### src/rtl/uart_arb_pkg.sv
// Shared types and default sizing for the UART transmit arbiter.
package uart_arb_pkg;

    localparam int DEF_NUM_REQ      = 4;
    localparam int DEF_BUSY_TIMEOUT = 16;

    // Arbiter control states.
    typedef enum logic [1:0] {
        ST_IDLE      = 2'd0,
        ST_ISSUE     = 2'd1,
        ST_WAIT_BUSY = 2'd2,
        ST_WAIT_DONE = 2'd3
    } arb_state_e;

    // Width of a channel index; never narrower than one bit.
    function automatic int ptr_width(input int n);
        return (n > 1) ? $clog2(n) : 1;
    endfunction

endpackage

### src/rtl/uart_tx_arbiter_if.sv
// Requester/transmitter signal bundle seen by the UART transmit arbiter.
interface uart_tx_arbiter_if
    import uart_arb_pkg::*;
#(
    parameter int NUM_REQ = DEF_NUM_REQ
);

    logic [NUM_REQ*8-1:0] in_req_data;
    logic [NUM_REQ-1:0]   in_req_valid;
    logic [NUM_REQ-1:0]   in_req_last;
    logic [NUM_REQ-1:0]   out_req_ready;
    logic [7:0]           out_w_data;
    logic                 out_valid;
    logic                 in_busy;
    logic [NUM_REQ-1:0]   out_grant;
    logic                 out_timeout_err;
    logic                 in_err_clear;

    // Arbiter side.
    modport master (
        input  in_req_data, in_req_valid, in_req_last, in_busy, in_err_clear,
        output out_req_ready, out_w_data, out_valid, out_grant, out_timeout_err
    );

    // Requester / transmitter side.
    modport slave (
        output in_req_data, in_req_valid, in_req_last, in_busy, in_err_clear,
        input  out_req_ready, out_w_data, out_valid, out_grant, out_timeout_err
    );

endinterface

### src/rtl/uart_tx_arbiter_rr_pick.sv
// Round-robin picker: one-hot grant to the first requester at or after ptr.
module rr_pick #(
    parameter int N  = 4,
    parameter int PW = 2
) (
    input  logic [N-1:0]  req,
    input  logic [PW-1:0] ptr,
    output logic [N-1:0]  gnt,
    output logic          any
);

    localparam logic [N-1:0] ONE = N'(1);

    logic [N-1:0] req_rot;
    logic [N-1:0] gnt_rot;

    // Rotate so ptr sits at bit 0, keep the lowest set bit, rotate back.
    always_comb begin
        req_rot = (req >> ptr) | (req << (N - 32'(ptr)));
        gnt_rot = req_rot & (~req_rot + ONE);
        gnt     = (gnt_rot << ptr) | (gnt_rot >> (N - 32'(ptr)));
    end

    assign any = |req;

endmodule

### src/rtl/uart_tx_arbiter.sv
// Packet-level round-robin arbiter feeding bytes from NUM_REQ requesters
// into a single UART transmitter, with a busy-handshake watchdog.
module uart_tx_arbiter
    import uart_arb_pkg::*;
#(
    parameter int NUM_REQ      = DEF_NUM_REQ,
    parameter int BUSY_TIMEOUT = DEF_BUSY_TIMEOUT
) (
    input  logic              clk,
    input  logic              rst,
    uart_tx_arbiter_if.master bus
);

    localparam int PW = ptr_width(NUM_REQ);
    localparam int CW = $clog2(BUSY_TIMEOUT + 1);

    localparam logic [PW-1:0] PTR_LAST = PW'(NUM_REQ - 1);
    localparam logic [PW-1:0] PTR_ONE  = PW'(1);
    localparam logic [CW-1:0] CNT_LAST = CW'(BUSY_TIMEOUT - 1);
    localparam logic [CW-1:0] CNT_MAX  = CW'(BUSY_TIMEOUT);
    localparam logic [CW-1:0] CNT_ONE  = CW'(1);

    arb_state_e         state;
    arb_state_e         state_next;
    logic [NUM_REQ-1:0] grant;
    logic [PW-1:0]      rr_ptr;
    logic [7:0]         w_data;
    logic               valid_q;
    logic               last_q;
    logic               timeout_err;
    logic [CW-1:0]      tmo_cnt;

    logic [NUM_REQ-1:0] pick_gnt;
    logic               pick_any;
    logic [7:0]         own_data;
    logic [PW-1:0]      own_idx;
    logic [PW-1:0]      ptr_after;
    logic               own_valid;
    logic               own_last;
    logic               can_issue;
    logic               xfer;
    logic               tmo_hit;
    logic               pkt_done;
    logic               grant_load;
    logic               release_grant;

    rr_pick #(
        .N  (NUM_REQ),
        .PW (PW)
    ) u_pick (
        .req (bus.in_req_valid),
        .ptr (rr_ptr),
        .gnt (pick_gnt),
        .any (pick_any)
    );

    // Select the owner's byte and its index from the one-hot grant.
    always_comb begin
        // NOTE: every always_comb output gets a default first, so no path
        // leaves it unassigned and no latch is inferred.
        own_data = '0;
        own_idx  = '0;
        for (int i = 0; i < NUM_REQ; i++) begin
            if (grant[i]) begin
                own_data = own_data | bus.in_req_data[8*i +: 8];
                own_idx  = own_idx | PW'(i);
            end
        end
    end

    assign own_valid = |(bus.in_req_valid & grant);
    assign own_last  = |(bus.in_req_last & grant);
    assign can_issue = (state == ST_ISSUE) && !bus.in_busy;
    assign xfer      = can_issue && own_valid;
    assign tmo_hit   = (state == ST_WAIT_BUSY) && !bus.in_busy && (tmo_cnt == CNT_LAST);
    assign pkt_done  = tmo_hit || ((state == ST_WAIT_DONE) && !bus.in_busy);
    assign ptr_after = (own_idx == PTR_LAST) ? '0 : own_idx + PTR_ONE;

    // Next-state and grant control; a watchdog expiry is treated as done.
    always_comb begin
        state_next    = state;
        grant_load    = 1'b0;
        release_grant = 1'b0;
        unique case (state)
            ST_IDLE: begin
                if (pick_any) begin
                    state_next = ST_ISSUE;
                    grant_load = 1'b1;
                end
            end
            ST_ISSUE: begin
                if (xfer) begin
                    state_next = ST_WAIT_BUSY;
                end
            end
            ST_WAIT_BUSY, ST_WAIT_DONE: begin
                if ((state == ST_WAIT_BUSY) && bus.in_busy) begin
                    state_next = ST_WAIT_DONE;
                end else if (pkt_done) begin
                    if (last_q) begin
                        state_next    = ST_IDLE;
                        release_grant = 1'b1;
                    end else begin
                        state_next = ST_ISSUE;
                    end
                end
            end
            default: state_next = ST_IDLE;
        endcase
    end

    // State register.
    always_ff @(posedge clk or posedge rst) begin
        // NOTE: sequential state uses non-blocking assignments so every
        // register samples pre-edge values regardless of block order.
        if (rst) begin
            state <= ST_IDLE;
        end else begin
            state <= state_next;
        end
    end

    // Grant is held for a whole packet; the pointer advances on release.
    always_ff @(posedge clk or posedge rst) begin
        if (rst) begin
            grant  <= '0;
            rr_ptr <= '0;
        end else if (grant_load) begin
            grant <= pick_gnt;
        end else if (release_grant) begin
            grant  <= '0;
            rr_ptr <= ptr_after;
        end
    end

    // Capture the accepted byte and raise the one-cycle transmit request.
    always_ff @(posedge clk or posedge rst) begin
        if (rst) begin
            valid_q <= 1'b0;
            w_data  <= '0;
            last_q  <= 1'b0;
        end else begin
            valid_q <= xfer;
            if (xfer) begin
                w_data <= own_data;
                last_q <= own_last;
            end
        end
    end

    // Watchdog counter: cleared on entry to WAIT_BUSY, saturating.
    always_ff @(posedge clk or posedge rst) begin
        if (rst) begin
            tmo_cnt <= '0;
        end else if (xfer) begin
            tmo_cnt <= '0;
        end else if ((state == ST_WAIT_BUSY) && !bus.in_busy && (tmo_cnt != CNT_MAX)) begin
            tmo_cnt <= tmo_cnt + CNT_ONE;
        end
    end

    // Sticky timeout flag; a new timeout beats a simultaneous clear.
    always_ff @(posedge clk or posedge rst) begin
        if (rst) begin
            timeout_err <= 1'b0;
        end else if (tmo_hit) begin
            timeout_err <= 1'b1;
        end else if (bus.in_err_clear) begin
            timeout_err <= 1'b0;
        end
    end

    assign bus.out_req_ready   = can_issue ? grant : '0;
    assign bus.out_w_data      = w_data;
    assign bus.out_valid       = valid_q;
    assign bus.out_grant       = grant;
    assign bus.out_timeout_err = timeout_err;

endmodule

### src/flat_wrapper.sv
// flat-port wrapper written by rule: the top's interface ports become plain ports
module uart_tx_arbiter_flat import uart_arb_pkg::*;
#(
    parameter int NUM_REQ      = DEF_NUM_REQ,
    parameter int BUSY_TIMEOUT = DEF_BUSY_TIMEOUT
)
  (clk, rst, bus_in_req_data, bus_in_req_valid, bus_in_req_last, bus_in_busy, bus_in_err_clear, bus_out_req_ready, bus_out_w_data, bus_out_valid, bus_out_grant, bus_out_timeout_err);
  uart_tx_arbiter_if #(.NUM_REQ(NUM_REQ)) bus_i ();
  input  logic clk;
  input  logic rst;
  input wire logic [$bits(bus_i.in_req_data)-1:0] bus_in_req_data;
  input wire logic [$bits(bus_i.in_req_valid)-1:0] bus_in_req_valid;
  input wire logic [$bits(bus_i.in_req_last)-1:0] bus_in_req_last;
  input wire logic [$bits(bus_i.in_busy)-1:0] bus_in_busy;
  input wire logic [$bits(bus_i.in_err_clear)-1:0] bus_in_err_clear;
  output wire logic [$bits(bus_i.out_req_ready)-1:0] bus_out_req_ready;
  output wire logic [$bits(bus_i.out_w_data)-1:0] bus_out_w_data;
  output wire logic [$bits(bus_i.out_valid)-1:0] bus_out_valid;
  output wire logic [$bits(bus_i.out_grant)-1:0] bus_out_grant;
  output wire logic [$bits(bus_i.out_timeout_err)-1:0] bus_out_timeout_err;
  assign bus_i.in_req_data = bus_in_req_data;
  assign bus_i.in_req_valid = bus_in_req_valid;
  assign bus_i.in_req_last = bus_in_req_last;
  assign bus_i.in_busy = bus_in_busy;
  assign bus_i.in_err_clear = bus_in_err_clear;
  assign bus_out_req_ready = bus_i.out_req_ready;
  assign bus_out_w_data = bus_i.out_w_data;
  assign bus_out_valid = bus_i.out_valid;
  assign bus_out_grant = bus_i.out_grant;
  assign bus_out_timeout_err = bus_i.out_timeout_err;
  uart_tx_arbiter #(.NUM_REQ(NUM_REQ), .BUSY_TIMEOUT(BUSY_TIMEOUT)) u_core (.clk(clk), .rst(rst), .bus(bus_i));
endmodule
### config.mk
export PLATFORM = asap7
export DESIGN_NAME = uart_tx_arbiter_flat
export DESIGN_NICKNAME = d
export VERILOG_FILES = /design/src/rtl/uart_arb_pkg.sv /design/src/rtl/uart_tx_arbiter_if.sv /design/src/rtl/uart_tx_arbiter_rr_pick.sv /design/src/rtl/uart_tx_arbiter.sv /design/src/flat_wrapper.sv
export SDC_FILE = /design/constraint.sdc
export NUM_CORES = 1
export LEC_CHECK = 0
export BUFFER_PORTS_ARGS = -buffer_cell BUFx2_ASAP7_75t_R
export CAP_MARGIN = 10
export CORE_MARGIN = 1
export CORE_UTILIZATION = 50
export CORNER = BC
export DETAILED_ROUTE_END_ITERATION = 12
export PLACE_DENSITY = 0.81
export SLEW_MARGIN = 20
export SYNTH_ARGS = -nofsm -noshare
export SYNTH_HDL_FRONTEND = slang
export SYNTH_SLANG_ARGS = --single-unit
### constraint.sdc
# times in ps, capacitances in fF
create_clock -name clk -period 210 [get_ports clk]
set_input_delay 21 -clock clk [delete_from_list [all_inputs] [get_ports clk]]
set_output_delay 21 -clock clk [all_outputs]
set_load 0.5 [all_outputs]
# Yosys cells after proc, flatten, opt, wreduce, memory -nomap -nowiden
# Cells that the tools add are included.
totals:
  reg_bits: 24
  in_bits: 44
  out_inout_bits: 18
  elab_cells: 81
op_classes:
  add_sub_neg: 4
  n_eq_ne: 9
  n_shift: 4
  muxes: 27
  bitwise_logic: 10
  reduce_logical: 19
op_table:
  columns: ["cell", "n"]
  rows:
  - ["2-to-1 mux 8 bit", 4]
  - ["<< shifter 4 x 32 -> 4 bit", 1]
  - ["right shift 4 x 32 -> 4 bit", 1]
  - ["OR 8 bit", 3]
  - ["2-to-1 mux 2 bit", 7]
  - ["AND 4 bit", 3]
  - ["2-to-1 mux 4 bit", 3]
  - ["OR reduction 4 bit", 3]
  - ["2-to-1 mux 1 bit", 10]
  - ["2-to-1 mux 5 bit", 2]
  - ["OR 4 bit", 2]
  - ["logical AND 1 bit", 7]
  - ["== test 2 bit (second input constant)", 3]
  - ["one-hot mux 2 bit (3 select lines)", 1]
  - ["nonzero test 2 bit", 3]
  - ["adder 5 x 1 -> 5 bit (second input constant)", 1]
  - ["== test 5 x 4 -> 1 bit (second input constant)", 1]
  - ["inequality test 5 bit (second input constant)", 1]
  - ["adder 4 x 1 -> 4 bit (second input constant)", 1]
  - ["inequality test 2 x 1 -> 1 bit (second input constant)", 2]
  - ["NOT 4 bit", 1]
  - ["<< shifter 4 x 2 -> 4 bit", 1]
  - ["right shift 4 x 2 -> 4 bit", 1]
  - ["subtractor 3 x 2 -> 4 bit (first input constant)", 1]
  - ["other kinds (10)", 10]

# Logic depth before layout (Yosys ltp)
# Gate-level depths: netlist of the first run.
logic_depth:
  word_depth: 9
  ltp_mapped: 6
  depth_no_buf: 5

# Modules after synthesis
# From an unflattened synthesis of the first run, not the netlist that was laid out.
unflattened:
  cells_unflattened: 161
  hier_area_um2: 22.234
by_module_without_submodules:
  columns: ["mod", "instances", "cells_each", "area_per_inst_um2"]
  rows:
  - ["uart_tx_arbiter", 1, 141, 20.077]
  - ["rr_pick", 1, 20, 2.158]

# Least setup slack after synthesis of the first run
# No wires, ideal clock.
synth_timing:
  kind: "register to register"
  from: "reg u_core.state[0]"
  to: "reg u_core.tmo_cnt[2]"
  setup_time_ps: 14.6
  arrival_ps: 168.1
  path_slack_ps: 27.3
  path_stages_with_launch: 6
  path_buffers: 0
  cell_sequence: "DFFASRHQNx1 INVx1 OR3x1 OR3x1 XOR2x2 AND2x2"
synth_between:
  elab_chain_cells: 4
  elab_cells_between_ends: 8
  cone_classes: "eq/ne (2); mux (1); reduce/logical (5)"
synth_lines:
  columns: ["item", "line", "source"]
  rows:
  - ["start, declared", "uart_tx_arbiter.sv:23", "arb_state_e state;"]
  - ["start signal, assigned", "uart_tx_arbiter.sv:119", "state <= state_next;"]
  - ["== test 2 x 1 -> 1 bit / == test 2 bit (equally long branches)", "uart_tx_arbiter.sv:73, uart_tx_arbiter.sv:157", null]
  - ["logical AND 1 bit, on equally long branches", "uart_tx_arbiter.sv:73, uart_tx_arbiter.sv:157", null]
  - ["logical AND 1 bit, on equally long branches", "uart_tx_arbiter.sv:74, uart_tx_arbiter.sv:157", null]
  - ["2-to-1 mux 5 bit / nonzero test 2 bit (equally long branches)", null, null]
  - ["end signal, assigned", "uart_tx_arbiter.sv:158", "tmo_cnt <= tmo_cnt + CNT_ONE;"]
  - ["end, declared", "uart_tx_arbiter.sv:31", "logic [CW-1:0] tmo_cnt;"]
# Several ways; a longest one is shown, not always the timed one.
# A chain may end at the register's enable or synchronous reset.

# Final worst setup path of the first run
layout_timing:
  from: "reg u_core.state[1]"
  to: "reg u_core.w_data[2] (netlist: u_core.bus.out_w_data[2])"
layout_between:
  elab_chain_cells: 3
layout_lines:
  columns: ["item", "line", "source"]
  rows:
  - ["== test 2 x 1 -> 1 bit", "uart_tx_arbiter.sv:73", "assign can_issue = (state == ST_ISSUE) && !bus.in_busy;"]
  - ["logical AND 1 bit", "uart_tx_arbiter.sv:73", null]
  - ["logical AND 1 bit", "uart_tx_arbiter.sv:74", "assign xfer = can_issue && own_valid;"]
  - ["net u_core.xfer", "uart_tx_arbiter.sv:41", "logic xfer;"]
  - ["end signal, assigned", "uart_tx_arbiter.sv:145", "w_data <= own_data;"]
  - ["end, declared", "uart_tx_arbiter.sv:27", "logic [7:0] w_data;"]
# The timed path passes the listed nets, and every way through them passes these cells.

==> results of run 1 <==
layout make-up:
class | instances | area [um2]
fill | 259 | 13.3
multi-input combinational | 99 | 10.8
sequential | 24 | 9.10
timing repair buffer | 70 | 5.21
tap | 48 | 1.40
inverter | 26 | 1.20
tie | 24 | 1.05
clock buffer | 3 | 0.219
clock inverter | 1 | 0.0729
stage by stage:
step / worst slack, ps / utilization [%] / hold WS (ps) / total power, W
2_1_floorplan: 27.3 / - / 15.1 / 0.000639
3_3_place_gp: 25.2 / 67.5 / 27.8 / 0.000759
3_5_place_dp: 23.6 / 67.5 / 27.7 / 0.000764
4_1_cts: 17.9 / 68.5 / 2.52 / 0.000839
5_1_grt: 10.6 / 68.5 / 1.42 / 0.000867
6_report: 16.9 / 68.5 / 3.15 / 0.000836
state kept, by name, indices dropped and copies added, names as in the netlist:
name,count
u_core.bus.out_grant,4
u_core.bus.out_timeout_err,1
u_core.bus.out_valid,1
u_core.bus.out_w_data,8
u_core.last_q,1
u_core.rr_ptr,2
u_core.state,2
u_core.tmo_cnt,5
cells in the final DEF (no fill, tap or decap), types with 2 or more instances in the layout:
cell and instances:
OR3x1 13, AO221x1 2, AO21x1 10, BUFx3 7
OA21x2 12, OAI21x1 2, AO32x1 2, OAI22x1 3
AND2x2 2, OR4x1 3, AOI21x1 2, AND3x1 7
BUFx2 66, AO22x1 18, AOI22x1 2, OR2x2 2
DFFASRHQNx1 24, TIEHIx1 24, XOR2x2 3, INVx1 24
OA211x2 4, NOR2x1 6
power groups by stage:
stage / Combinational (W) / Clock, W / Sequential [W]
6_report: 0.000461 / 0.0000769 / 0.000299
5_1_grt: 0.000481 / 0.0000828 / 0.000303
4_1_cts: 0.000462 / 0.0000784 / 0.000299
3_5_place_dp: 0.000460 / 0 / 0.000304
3_3_place_gp: 0.000456 / 0 / 0.000303
2_1_floorplan: 0.000336 / 0 / 0.000303
kinds of logic after synthesis:
kind of cell,count (synthesis),share of synthesized area (%)
other,1,0.202
and+or+nand+nor,36,14.9
xor gates and xnor gates,4,2.96
AOI/OAI and AO/OA,59,31.8
DFF,24,42.0
buffers and inverters,33,8.20
critical path, stage by stage (launching register included):
cell	delay, ps
DFFASRHQNx1	59
INVx2	12
OR3x2	33
AO21x2	38
INVx4	17
OA21x2	19
metal layers:
metal	GRT usage, %	vias to the layer above	wire [um]
M7	0	-	0
M6	0	0	0
M5	4.14	0	35
M4	1.97	44	44
M3	17.0	137	247
M2	18.0	1010	179
M1	-	716	-
path summary, 6_finish.rpt:
check	start	endpoint	slack, ps	cells after the start
min	bus_in_req_valid[0]	u_core.bus.out_grant[0]	3	2
min in group asynchronous	rst	u_core.bus.out_w_data[7]	17	2
max	u_core.state[1]	u_core.bus.out_w_data[2]	17	5
max in group asynchronous	rst	u_core.bus.out_w_data[2]	166	2
max reg2reg	u_core.state[1]	u_core.bus.out_w_data[2]	17	5
min reg2reg	u_core.bus.out_timeout_err	u_core.bus.out_timeout_err	39	1
==> flow_metrics.env, run 1 <==
export IMPL_cts_tree="built"
export IMPL_postSynthAreaPerCell_um2=0.138
export IMPL_slew_headroom_pct=51.4
export IMPL_dr_first_iter_drc_count=40
export IMPL_viasPerCell=6.46
export IMPL_worstSetupPathType="reg -> reg"
export IMPL_hpwlAfterDp_um=403
export IMPL_cp_max_fo=16
export IMPL_cts_made_buffers=3
export IMPL_cts_path_max_buffers=2
export IMPL_clock_sinks=24
export IMPL_clock_skew_ps=3.82
export IMPL_grt_total_usage_pct=8.44
export IMPL_switching_share_pct=37.4
export IMPL_wl_per_cell_um=1.72
export IMPL_initial_core_util_pct=51.2
export IMPL_layout_drive_gt1_share_pct=41.7
export IMPL_yosysWarnings=1
export IMPL_fmax_mhz=5180
export IMPL_p_leak_nw=13.7
export IMPL_place_congestion=0.522
export IMPL_p_seq_share_pct=35.7
export IMPL_yosysUniqueCellTypes=30
export IMPL_final_cell_area_um2=29.0
export IMPL_syn_inst=157
export IMPL_postCtsHoldBufs=2
export IMPL_outcome="completed"
export IMPL_area_growth_pct=33.8
export IMPL_io_pins=62
export IMPL_grt_max_degree=25
export IMPL_first_pass_iters=3
export IMPL_chipWidth_um=8.58
export IMPL_detail_route_drc_violations=0
export IMPL_cts_resized=0
export IMPL_synth_top_cells_by_count="24 x DFFASRHQNx1, 24 x INVx1, 18 x AO22x1"
export IMPL_setup_worst_path_start_class="flop"
export IMPL_core_area_um2=42.3
export IMPL_fin_crit_ps=193
export IMPL_cp_arrival_ps=218
export IMPL_worstMarginPinSlew_ps=155
export IMPL_rows=24
export IMPL_clk_pin_slew_worst_paths_ps=32
export IMPL_grt_pass1_vias=1720
export IMPL_dieArea_um2=73.7
export IMPL_setup_violations=0
export IMPL_end_kind="flop"
export IMPL_critPathRequiredTime_ps=235
export IMPL_portBuffers=61
export IMPL_synth_area_leader_cell="DFFASRHQNx1"
export IMPL_clockPowerShare_pct=9.2
export IMPL_num_vias=1907
export IMPL_rsz0062_at_grt="false"
export IMPL_post_route_period_util_pct=92.0
export IMPL_p_int_w=0.000523
export IMPL_p_sw_w=0.000313
export IMPL_final_instance_count_excl_fill=295
export IMPL_irDropWorstVdd_mv=5.62
export IMPL_p_per_area_nw_per_um2=28800
export IMPL_ys_ff_latch=24
export IMPL_cap_violations=0
export IMPL_synth_top_flop_cell="DFFASRHQNx1"
export IMPL_hold_path_class="in -> reg"
export IMPL_final_hold_viol_count=0
export IMPL_syn_area_um2=21.7
export IMPL_drt_wl_total_um=507
export IMPL_grt_pass1_wl_um=798
export IMPL_htreeDepth=1
export IMPL_tns_ps=0
export IMPL_post_cts_setup_buffer_count=0
export IMPL_clock_latency_ps=37
export IMPL_fp_dieH_um=8.58
export IMPL_async_flop_share_pct=100
export IMPL_antenna_left=0
export IMPL_dp_cells=289
export IMPL_synth_area_leaders="DFFASRHQNx1 42%, AO22x1 11%, OA21x2 5.6%, OR3x1 5.2%, INVx1 4.8%"
export IMPL_antenna_cells=0
export IMPL_slew_violations=0
export IMPL_grt_overflow=0
export IMPL_p_comb_share_pct=55.1
export IMPL_cts_root_buf="BUFx2"
export IMPL_synth_top_area_share_pct=42.0
export IMPL_synth_yosys_seq_area_share_pct=42.0
export IMPL_dpl_cell_area_um2=28.6
export IMPL_finish_net_count=292
(Power assumes the default switching activity.)
==> run 2, diff against run 1 <==
Settings changed: ABC_AREA set to 1, CTS_CLUSTER_DIAMETER set to 20, PLACE_DENSITY 0.81 to 0.77.
==> run 2 against run 1 <==
Net effect:
- cell count rose by 25%
- sequential share of layout area fell by 6.4 points
- via count rose by 20%
- clock skew fell by 0.58 ps
- critical path depth rose by 4
- hold slack improved by 6.1 ps
- setup slack got worse by 7.7 ps
- register-to-register slack got worse by 8 ps
- flip-flop and latch count did not move
- maximum frequency fell by 3.8%
- critical endpoint is now u_core.bus.out_grant[3]
==> flow_metrics.env, run 2 <==
export IMPL_yosysUniqueCellTypes=31
export IMPL_final_hold_viol_count=0
export IMPL_synth_area_leaders="DFFASRHQNx1 31%, AO22x1 8.1%, OAI21x1 8.0%, NAND2x1 6.6%, AOI21x1 5.6%"
export IMPL_crit_slowest_cell="DFFASRHQNx1"
export IMPL_layout_drive_gt1_share_pct=37.8
export IMPL_worstMarginPinSlew_ps=145
export IMPL_clock_sinks=24
export IMPL_postSynthAreaPerCell_um2=0.129
export IMPL_grt_overflow=0
export IMPL_antenna_cells=0
export IMPL_cp_max_fo=9
export IMPL_tns_ps=0
export IMPL_dieArea_um2=92.8
export IMPL_p_comb_share_pct=68.6
export IMPL_clock_latency_ps=36
export IMPL_cts_path_max_buffers=2
export IMPL_reg2reg_depth=9
export IMPL_drt_wl_total_um=596
export IMPL_p_sw_w=0.000652
export IMPL_hpwlAfterDp_um=482
export IMPL_irDropWorstVdd_mv=6.94
export IMPL_p_seq_share_pct=24.5
export IMPL_post_route_period_util_pct=95.6
export IMPL_switching_share_pct=48.6
export IMPL_dp_cells=362
export IMPL_detail_route_drc_violations=0
export IMPL_rows=27
export IMPL_syn_area_um2=29.1
export IMPL_path_depth=9
export IMPL_fin_crit_ps=201
export IMPL_layout_common_cells="66 x BUFx2, 31 x INVx1, 24 x DFFASRHQNx1, 24 x TIEHIx1, 22 x NAND2x1"
export IMPL_fillCellCount=316
export IMPL_slew_violations=0
export IMPL_io_pins=62
export IMPL_end_kind="flop"
export IMPL_cp_num_buf_inv=2
export IMPL_initial_core_util_pct=52.9
export IMPL_synth_top_area_share_pct=31.2
export IMPL_critPathMostFrequentCell="NAND2x2"
export IMPL_core_area_um2=55.1
export IMPL_htreeDepth=1
export IMPL_cp_arrival_ps=226
export IMPL_cts_resized=0
export IMPL_viasPerCell=6.20
export IMPL_p_int_w=0.000688
export IMPL_cts_made_buffers=3
export IMPL_area_growth_pct=24.9
export IMPL_clk_pin_slew_worst_paths_ps=29
export IMPL_slew_headroom_pct=54.6
export IMPL_final_instance_count_excl_fill=369
export IMPL_portBuffers=61
export IMPL_finish_net_count=360
export IMPL_critPathRequiredTime_ps=236
export IMPL_largest_reg_flops=8
export IMPL_antenna_left=0
export IMPL_chipWidth_um=9.63
export IMPL_setup_violations=0
export IMPL_first_pass_iters=3
export IMPL_synth_yosys_seq_area_share_pct=31.2
export IMPL_dr_first_iter_drc_count=34
export IMPL_outcome="completed"
export IMPL_worstHoldPathCells=4
export IMPL_hold_path_class="in -> reg"
export IMPL_cts_root_buf="BUFx2"
export IMPL_mostFrequentLayoutCell="BUFx2"
export IMPL_worstSetupPathType="reg -> reg"
export IMPL_synth_top_cells_by_count="31 x INVx1, 24 x DFFASRHQNx1, 22 x NAND2x1"
export IMPL_grt_max_degree=25
export IMPL_cts_tree="built"
export IMPL_fp_dieH_um=9.63
export IMPL_fmax_mhz=4980
export IMPL_total_power_w=0.00134
export IMPL_ys_ff_latch=24
export IMPL_clockPowerShare_pct=6.9
export IMPL_grt_pass1_wl_um=974
export IMPL_syn_inst=226
export IMPL_clock_skew_ps=3.24
export IMPL_rsz0062_at_grt="false"
export IMPL_yosysMostFrequentCell="INVx1"
export IMPL_synth_area_leader_cell="DFFASRHQNx1"
export IMPL_cp_cell_sequence="BUFx6f > BUFx6f > NAND2x1 > NAND2x2 > NAND2x2 > NAND2x2 > OAI21x1 > AOI21x1 > OAI21x1"
export IMPL_grt_total_usage_pct=8.20
export IMPL_yosysWarnings=1
export IMPL_synth_top_flop_cell="DFFASRHQNx1"
export IMPL_place_congestion=0.524
export IMPL_grt_pass1_vias=2277
export IMPL_p_per_area_nw_per_um2=36800
export IMPL_cp_slowest_stage_delay_ps=51
export IMPL_p_leak_nw=18.1
export IMPL_critPathTopFamily="simple AND/OR/NAND/NOR gates"
export IMPL_async_flop_share_pct=100
export IMPL_num_vias=2288
export IMPL_cap_violations=0
export IMPL_wl_per_cell_um=1.62
export IMPL_setup_worst_path_start_class="flop"
[run 2: changes by cell type in the layout (fill, tap and decap cells not counted), moves of 7 or more]
cell and delta:
OAI21x1 +18, NOR2x1 +8, NAND2x1 +21, AOI21x1 +12
INVx1 +7, OR3x1 -11
[run 2: tightest hold or removal path: stages]
cell and delay (ps):
BUFx2 10, BUFx2 11, BUFx2 12, OAI21x1 6
[run 2: cells by family (layout without fill, tap and decap cells)]
| group | count (synthesis) | count (layout) | synth area share [%] |
|---|---|---|---|
| flip-flops | 24 | 24 | 31.2 |
| AND/OR/NAND/NOR | 67 | 67 | 23.9 |
| AO/OA/AOI/OAI | 85 | 85 | 33.6 |
| buffers and inverters | 48 | 114 | 10.6 |
| other | 1 | 24 | 0.150 |
| XOR/XNOR | 1 | 1 | 0.600 |
[run 2: what timing repair did]
item | in CTS | in global routing
hold endpoints to repair | 1 | 0
setup buffers | 0 | 1
hold buffers | 2 | 0
endpoints found under the setup margin | 0 | 4
[run 2: power by group through the flow]
stage	clock network [W]	registers [W]	logic (W)
final	0.0000924	0.000328	0.000919
after global routing	0.0000962	0.000332	0.000963
after CTS	0.0000940	0.000336	0.000904
after detailed placement	0	0.000342	0.000902
after global placement	0	0.000340	0.000894
after floorplan	0	0.000329	0.000798
[run 2: area by class of cell]
cell class	instances	area, um2	area share, %
tie cells	24	1.05	2.88
clock buffers	4	0.394	1.08
flip-flops and latches	24	9.10	25.0
inverters	37	1.78	4.89
multi-input cells	153	16.9	46.5
repair buffers	73	5.58	15.3
well taps	54	1.57	4.33
[run 2: layer usage]
| metal | wire length [um] | up-vias | global-route usage [%] |
|---|---|---|---|
| M1 | - | 904 | - |
| M2 | 207 | 1208 | 17.1 |
| M3 | 285 | 140 | 17.2 |
| M4 | 63 | 36 | 3.26 |
| M5 | 38 | 0 | 2.32 |
| M6 | 0 | 0 | 0 |
| M7 | 0 | - | 0 |
[run 2: path summary, 6_finish.rpt]
path	from	to	slack, ps
setup / recovery	u_core.rr_ptr[0]	u_core.bus.out_grant[3]	9
hold / removal	bus_in_err_clear	u_core.bus.out_timeout_err	9
setup reg to reg	u_core.rr_ptr[0]	u_core.bus.out_grant[3]	9
hold reg to reg	u_core.bus.out_timeout_err	u_core.bus.out_timeout_err	39
max in group asynchronous	rst	u_core.bus.out_grant[0]	169
min in group asynchronous	rst	u_core.tmo_cnt[3]	17
[run 2: stage by stage]
stage          hold WS (ps)  instance area, um2  util [%]  setup WS, ps
6_report               9.21                36.4      66.1          9.18
5_1_grt                8.29                36.4      66.1          3.48
4_1_cts                8.65                36.3      65.8          2.05
3_5_place_dp           28.8                35.7      64.8          4.60
3_3_place_gp           28.6                35.7      64.8          9.15
2_1_floorplan          16.7                30.2         -          23.0
